`src/rtl/core_boot_ctrl.sv`:
```
// core_boot_ctrl: boot/run sequencer for the single-cycle RV32I DataPath.
// It holds the core in reset while program words stream into instruction
// memory, releases the core, counts RUN cycles, and reports a halt
// (branch-to-self, PC unchanged) or a timeout.
//
// Ports:
//   clk, reset_n        clock (rising edge), async active-low reset
//   start, abort        control pulses (abort has top priority)
//   ld_valid/ld_ready   program-word handshake with ld_data, ld_last
//   imem_we/waddr/wdata instruction memory write port (registered)
//   core_reset_n        core reset, 0 = held in reset
//   core_pc             current core PC, compared for halt detection
//   busy, done, timeout status flags (done/timeout sticky)
//   cycle_count         RUN cycles elapsed
//   words_loaded        words written during this load
module core_boot_ctrl #(
    parameter int IMEM_DEPTH = 64,
    parameter int ADDR_W     = $clog2(IMEM_DEPTH),
    parameter int MAX_CYCLES = 1024,
    parameter int CYC_W      = 16
) (
    input  logic              clk,
    input  logic              reset_n,
    input  logic              start,
    input  logic              abort,
    input  logic              ld_valid,
    output logic              ld_ready,
    input  logic [31:0]       ld_data,
    input  logic              ld_last,
    output logic              imem_we,
    output logic [ADDR_W-1:0] imem_waddr,
    output logic [31:0]       imem_wdata,
    output logic              core_reset_n,
    input  logic [31:0]       core_pc,
    output logic              busy,
    output logic              done,
    output logic              timeout,
    output logic [CYC_W-1:0]  cycle_count,
    output logic [ADDR_W:0]   words_loaded
);

    typedef enum logic [2:0] {
        S_IDLE,
        S_LOAD,
        S_REL,
        S_RUN,
        S_DONE,
        S_TMO
    } state_t;

    localparam logic [ADDR_W:0]  DEPTH_W = (ADDR_W+1)'(IMEM_DEPTH);
    localparam logic [CYC_W-1:0] LAST_CY = CYC_W'(MAX_CYCLES - 1);

    state_t state, state_n;

    logic [31:0]       pc_q;
    logic              hs;
    logic              load_end;
    logic              halt;
    logic              tmo_hit;
    logic [ADDR_W:0]   wl_inc;

    logic              we_d;
    logic [ADDR_W-1:0] waddr_d;
    logic [31:0]       wdata_d;
    logic              core_rst_d;
    logic              busy_d;
    logic              done_d;
    logic              tmo_d;
    logic [CYC_W-1:0]  cc_d;
    logic [ADDR_W:0]   wl_d;
    logic [31:0]       pc_d;

    assign ld_ready = (state == S_LOAD) && (words_loaded < DEPTH_W);
    assign hs       = ld_valid && ld_ready;
    assign wl_inc   = words_loaded + 1'b1;
    assign load_end = hs && (ld_last || (wl_inc == DEPTH_W));
    // pc_q is stale on the first RUN cycle, so halt needs one sample first
    assign halt     = (cycle_count != '0) && (core_pc == pc_q);
    assign tmo_hit  = (cycle_count == LAST_CY);

    // state register
    always_ff @(posedge clk or negedge reset_n) begin
        if (!reset_n) begin
            state <= S_IDLE;
        end else begin
            state <= state_n;
        end
    end

    // next-state logic
    always_comb begin
        state_n = state;
        if (abort) begin
            state_n = S_IDLE;
        end else begin
            unique case (state)
                S_IDLE: if (start) state_n = S_LOAD;
                S_LOAD: if (load_end) state_n = S_REL;
                S_REL:  state_n = S_RUN;
                S_RUN: begin
                    if (halt)         state_n = S_DONE;
                    else if (tmo_hit) state_n = S_TMO;
                end
                S_DONE: if (start) state_n = S_LOAD;
                S_TMO:  if (start) state_n = S_LOAD;
                default: state_n = S_IDLE;
            endcase
        end
    end

    // next values of the registered outputs
    always_comb begin
        we_d       = 1'b0;
        waddr_d    = imem_waddr;
        wdata_d    = imem_wdata;
        wl_d       = words_loaded;
        cc_d       = cycle_count;
        pc_d       = pc_q;
        done_d     = done;
        tmo_d      = timeout;
        core_rst_d = (state_n == S_RUN) || (state_n == S_DONE) ||
                     (state_n == S_TMO);
        busy_d     = (state_n == S_LOAD) || (state_n == S_REL) ||
                     (state_n == S_RUN);
        if (abort) begin
            // counters keep their values until the next start
            done_d = 1'b0;
            tmo_d  = 1'b0;
        end else begin
            unique case (state)
                S_IDLE, S_DONE, S_TMO: begin
                    if (start) begin
                        wl_d   = '0;
                        cc_d   = '0;
                        done_d = 1'b0;
                        tmo_d  = 1'b0;
                    end
                end
                S_LOAD: begin
                    if (hs) begin
                        we_d    = 1'b1;
                        waddr_d = words_loaded[ADDR_W-1:0];
                        wdata_d = ld_data;
                        wl_d    = wl_inc;
                    end
                end
                S_RUN: begin
                    pc_d = core_pc;
                    if (halt) begin
                        done_d = 1'b1;
                    end else if (tmo_hit) begin
                        done_d = 1'b1;
                        tmo_d  = 1'b1;
                    end else begin
                        cc_d = cycle_count + 1'b1;
                    end
                end
                default: ;
            endcase
        end
    end

    // output registers
    always_ff @(posedge clk or negedge reset_n) begin
        if (!reset_n) begin
            imem_we      <= 1'b0;
            imem_waddr   <= '0;
            imem_wdata   <= '0;
            core_reset_n <= 1'b0;
            busy         <= 1'b0;
            done         <= 1'b0;
            timeout      <= 1'b0;
            cycle_count  <= '0;
            words_loaded <= '0;
            pc_q         <= '0;
        end else begin
            imem_we      <= we_d;
            imem_waddr   <= waddr_d;
            imem_wdata   <= wdata_d;
            core_reset_n <= core_rst_d;
            busy         <= busy_d;
            done         <= done_d;
            timeout      <= tmo_d;
            cycle_count  <= cc_d;
            words_loaded <= wl_d;
            pc_q         <= pc_d;
        end
    end

endmodule

```
`config.mk`:
```
export PLATFORM = asap7
export DESIGN_NAME = core_boot_ctrl
export DESIGN_NICKNAME = d
export VERILOG_FILES = /design/src/rtl/core_boot_ctrl.sv
export SDC_FILE = /design/constraint.sdc
export NUM_CORES = 1
export LEC_CHECK = 0
export ABC_AREA = 1
export BUFFER_PORTS_ARGS = -buffer_cell BUFx2_ASAP7_75t_R
export CAP_MARGIN = 20
export CORE_UTILIZATION = 30
export CORNER = BC
export CTS_CLUSTER_DIAMETER = 15
export DETAILED_ROUTE_END_ITERATION = 7
export PLACE_DENSITY = 0.58
export SLEW_MARGIN = 20
export SYNTH_ARGS = -nofsm -noshare
export SYNTH_HDL_FRONTEND = slang
export SYNTH_SLANG_ARGS = --single-unit
```
`constraint.sdc`:
```
# times in ps, capacitances in fF
create_clock -name clk -period 340 [get_ports clk]
set_input_delay 68 -clock clk [delete_from_list [all_inputs] [get_ports clk]]
set_output_delay 68 -clock clk [all_outputs]
set_load 10 [all_outputs]
```
Word-level counts from Yosys, hierarchy flattened

Index checks and enable logic that the tools add are counted.

Add/sub/neg operators: 2
Magnitude comparators: 1
Equal/unequal tests: 21
Muxes and demuxes: 24
Bitwise operators: 1
Reduce and logical (&&, ||, !) cells: 21

Operators by type and width:

| cell                                                   | number |
|---|---|
| two-way mux 16 bit                                     | 3 |
| equality test 32 bit                                   | 1 |
| case mux 16 bit (2 select lines)                       | 1 |
| adder 16 x 1 -> 16 bit (second input constant)         | 1 |
| equality test 16 x 10 -> 1 bit (second input constant) | 1 |
| nonzero test 16 bit                                    | 1 |
| two-way mux 3 bit                                      | 5 |
| two-way mux 7 bit                                      | 2 |
| case mux 7 bit (2 select lines)                        | 1 |
| equality test 3 x 2 -> 1 bit (second input constant)   | 4 |
| equality test 3 bit (second input constant)            | 4 |
| case mux 3 bit (4 select lines)                        | 1 |
| two-way mux 1 bit                                      | 9 |
| AND reduction 4 bit                                    | 2 |
| adder 7 x 1 -> 7 bit (second input constant)           | 1 |
| equality test 7 bit (second input constant)            | 1 |
| < comparator 7 bit (second input constant)             | 1 |
| equality test 3 x 1 -> 1 bit (second input constant)   | 2 |
| != test 2 bit (second input constant)                  | 3 |
| != test 3 bit (second input constant)                  | 2 |
| AND reduction 3 bit                                    | 2 |
| logical OR 1 bit                                       | 5 |
| AND reduction 5 bit                                    | 1 |
| logical AND 1 bit                                      | 4 |
| other kinds (10)                                       | 12 |

Register bits after elaboration: 101
Input port bits: 70
Output and inout bits: 67
Logic and storage cells: 81

Depth between registers and ports, before layout

Depth in word-level cells: 10
Depth in mapped cells: 12
Depth with buffers taken out: 10

Least setup slack after synthesis

Ideal clock, no wire load.

Path type: register to register
From: register cycle_count[4]
To: register cycle_count[0]
Library setup time: 8.2 ps
Arrival time: 240.5 ps
Required time: 331.8 ps
Setup slack: 91.3 ps
Stages on the path, launching flop included: 11
Buffers on the path: 1
Clock period less this slack: 248.7 ps
Cells stage by stage: DFFASRHQNx1 -> INVx2 -> NAND3x2 -> NOR3x2 -> NAND2x2 -> INVx2 -> NAND2x1 -> OAI21x1 -> AOI21x1 -> BUFx6f -> AOI21x1

Word-level cells in the longest chain between the ends: 4
Elaborated cells on any way between the ends: 6
Classes of those cells: eq/ne: 3; reduce/logical: 3

RTL lines:

| element                         | line | text |
|---|---|---|
| from (decl)                     | 38   | `output logic [CYC_W-1:0] cycle_count,` |
| from (signal assigned)          | 174  | `cycle_count <= '0;` |
| from (signal assigned)          | 185  | `cycle_count <= cc_d;` |
| nonzero test 16 bit             | 79   | `assign halt = (cycle_count != '0) && (core_pc == pc_q);` |
| logical AND 1 bit               | 79   |  |
| != test 2 bit (no line)         | -    |  |
| AND reduction 5 bit (no line) * | -    |  |

Every way passes the cells marked *; elsewhere a longest branch is shown, timed or not.
A chain may end at the register's enable or synchronous reset.

Worst setup path in the final report

From: register cycle_count[3]
To: register cycle_count[1]

The elaborated chain is that of the path after synthesis.

==> impl_metrics.tcl <==
set metrics [dict create \
    die_w_microns 18.9 \
    fin_cells 969 \
    rrSetupSlack_ps 60 \
    cts_made_buffers 9 \
    pre_cts_ws_ps 68.3 \
    insertion_delay_ps 52 \
    p_sw_share_pct 44.6 \
    io_buffers 136 \
    min_path_type "in -> async" \
    multi_input_area_sq_um 42.0 \
    grt_start_max_net_pins 74 \
    dieArea_sq_um 358 \
    syn_inst 607 \
    synth.avg_cell_area_sq_um 0.141 \
    synth_commonest_cells "101 x DFFASRHQNx1, 92 x NOR2x1, 89 x NAND2x1" \
    num_io_pins 137 \
    drc 0 \
    grt_pass1_wl_microns 2730 \
    grt_pass1_vias 5258 \
    dp.cells 953 \
    max_slew.worst_pin.slew_ps 99.1 \
    clock_path_buffers 2 \
    clk_pin_slew_worst_paths_ps 27 \
    synth.cell_area_sq_um 85.8 \
    synth_top_area_share_pct 44.6 \
    diodes 0 \
    yosysTopAreaCell "DFFASRHQNx1" \
    synth_top_flop_cell "DFFASRHQNx1" \
    cts.sinks 101 \
    dp_hpwl_microns 1340 \
    pwr-share-clk_pct 13.1 \
    cts-hold-fix-buffers 0 \
    cts_setup_buffers 0 \
    drt_iter0_markers 46 \
    area_growth_pct 22.8 \
    crit_fanout 9 \
    crit_arrival_ps 326 \
    firstDrtPassIters 3 \
    fin_nets 910 \
    cts_tree "built" \
    yosysMostFrequentCell "DFFASRHQNx1" \
    tns_ps 0 \
    cap_violations 0 \
    critPathRequiredTime_ps 386 \
    ys_types 29 \
    p_comb_share_pct 51.5 \
    n_fill_cell 1383 \
    hold_slack_ps 18.8 \
    avgRoutedWirePerCell_microns 1.79 \
    start_kind "flip-flop" \
    grtUsageTotal_pct 5.92 \
    netSwitchingPower_mw 0.932 \
    die_y_microns 18.9 \
    ant_nets 0 \
    vdd_drop_max_mv 3.99 \
    h-tree-depth 3 \
    fin_crit_ps 280 \
    cts_root_buf "BUFx4" \
    rsz0062_at_grt "false" \
    pwr-share-seq_pct 35.4 \
    clock.fmax_ghz 3.58 \
    num_vias 5668 \
    fp-row-count 62 \
    slew_headroom_pct 69.0 \
    finalSetupViolCount 0 \
    fin_skew_ps 5.23 \
    finalCritPeriodShare_pct 82.2 \
    total_power_mw 2.09 \
    p_int_mw 1.16 \
    ys_seq_area_share_pct 44.6 \
    netlist_top_cells_area "DFFASRHQNx1 45%, NOR2x1 9.4%, NAND2x1 9.1%" \
    viasPerCell 5.85 \
    synth_seq_cells 101 \
    leakage_nw 52.8 \
    gp_congestion 0.548 \
    grt.overflow.total 0 \
    worst-setup-path-type "reg -> reg" \
    maxSlewViolCount 0 \
    finalWorstSetupSlack_ps 60.4 \
    p_per_area_nw_per_um2 19800 \
    synthArstFlopShare_pct 100 \
    ys_warn_count 1 \
    start_util_pct 30.4 \
    wl_microns 1740 \
    hold_viol 0 \
    regArea_sq_um 38.3 \
    core_sq_um 282 \
    cts-resized-gates 0 \
    endpoint_kind "flip-flop" \
    status "complete, no violations" \
    final_layout_size_suffix_gt1_share_pct 30.5 \
]
-- power by group through the flow --
stage | Sequential, mW | Combinational [mW] | Clock (mW)
2_1_floorplan | 0.742 | 0.903 | 0
3_3_place_gp | 0.752 | 1.08 | 0
3_5_place_dp | 0.753 | 1.08 | 0
4_1_cts | 0.740 | 1.08 | 0.282
5_1_grt | 0.751 | 1.12 | 0.296
6_report | 0.739 | 1.08 | 0.274
-- placed cells by master, fill, tap and decap left out, types with 11 or more instances in the layout --
master       synthesis  routed
BUFx2               17     136
DFFASRHQNx1        101     101
TIEHIx1              1     101
NOR2x1              92      92
NAND2x1             89      88
INVx1               84      84
AO21x1              48      48
OA21x2              34      34
XOR2x2              25      25
XNOR2x2             24      24
OAI21x1             23      23
AOI21x1             14      14
NAND3x1             13      13
AND3x1              12      11
-- stage by stage --
stage / area (sq um) / utilization, %
2_1_floorplan: 90.2 / -
3_3_place_gp: 103 / 36.4
3_5_place_dp: 103 / 36.5
4_1_cts: 105 / 37.4
5_1_grt: 105 / 37.4
6_report: 105 / 37.4
-- final cells by class --
class	count	area share [%]
well taps	124	3.43
multi-input cells	397	39.8
clock inverters	6	1.20
clock buffers	10	1.09
flip-flops and latches	101	36.3
tie cells	101	4.19
repair buffers	143	10.3
inverters	87	3.65
-- critical path, stage by stage (launching register included) --
cell and delay (ps):
DFFASRHQNx1 69, NOR2x2 18, NAND3x2 24, NOR3x2 22, NAND2x2 23, INVx2 7
NAND2x1 12, OAI21x1 11, AOI21x1 35, BUFx3 32, OAI21x1 9
-- path summary, 6_finish.rpt --
| path | from | end | depth (start not counted) |
|---|---|---|---|
| min | reset_n | imem_wdata[31] | 1 |
| max reg2reg | cycle_count[3] | cycle_count[1] | 10 |
| min reg2reg | words_loaded[1] | words_loaded[1] | 1 |
| max in group asynchronous | reset_n | pc_q[20] | 2 |
| max | cycle_count[3] | cycle_count[1] | 10 |
| min in group clk | abort | state[0] | 2 |
-- per-layer routing --
layer	share of wire (%)	GRT usage, %	routed length [microns]
M4	7.7	2.06	133
M2	45	14.8	789
M6	0	0	0
M7	0	0	0
M5	3.1	1.78	53
M3	44	10.6	761
-- kinds of logic (layout without fill, tap and decap cells) --
family | Yosys count | after routing | synth area share (%)
AO/OA/AOI/OAI | 124 | 124 | 14.7
XOR/XNOR | 49 | 49 | 9.16
buffers and inverters | 108 | 246 | 6.47
flip-flops | 101 | 101 | 44.6
other | 1 | 101 | 0.0510
AND/OR/NAND/NOR | 224 | 224 | 25.0
-- sequential cells by signal, indices dropped and copies added, names as in the netlist --
| name | count |
|---|---|
| words_loaded | 7 |
| core_reset_n | 1 |
| state | 3 |
| timeout | 1 |
| pc_q | 32 |
| done | 1 |
| busy | 1 |
| cycle_count | 16 |
| imem_waddr | 6 |
| imem_wdata | 32 |
| imem_we | 1 |
(Power assumes the default switching activity.)
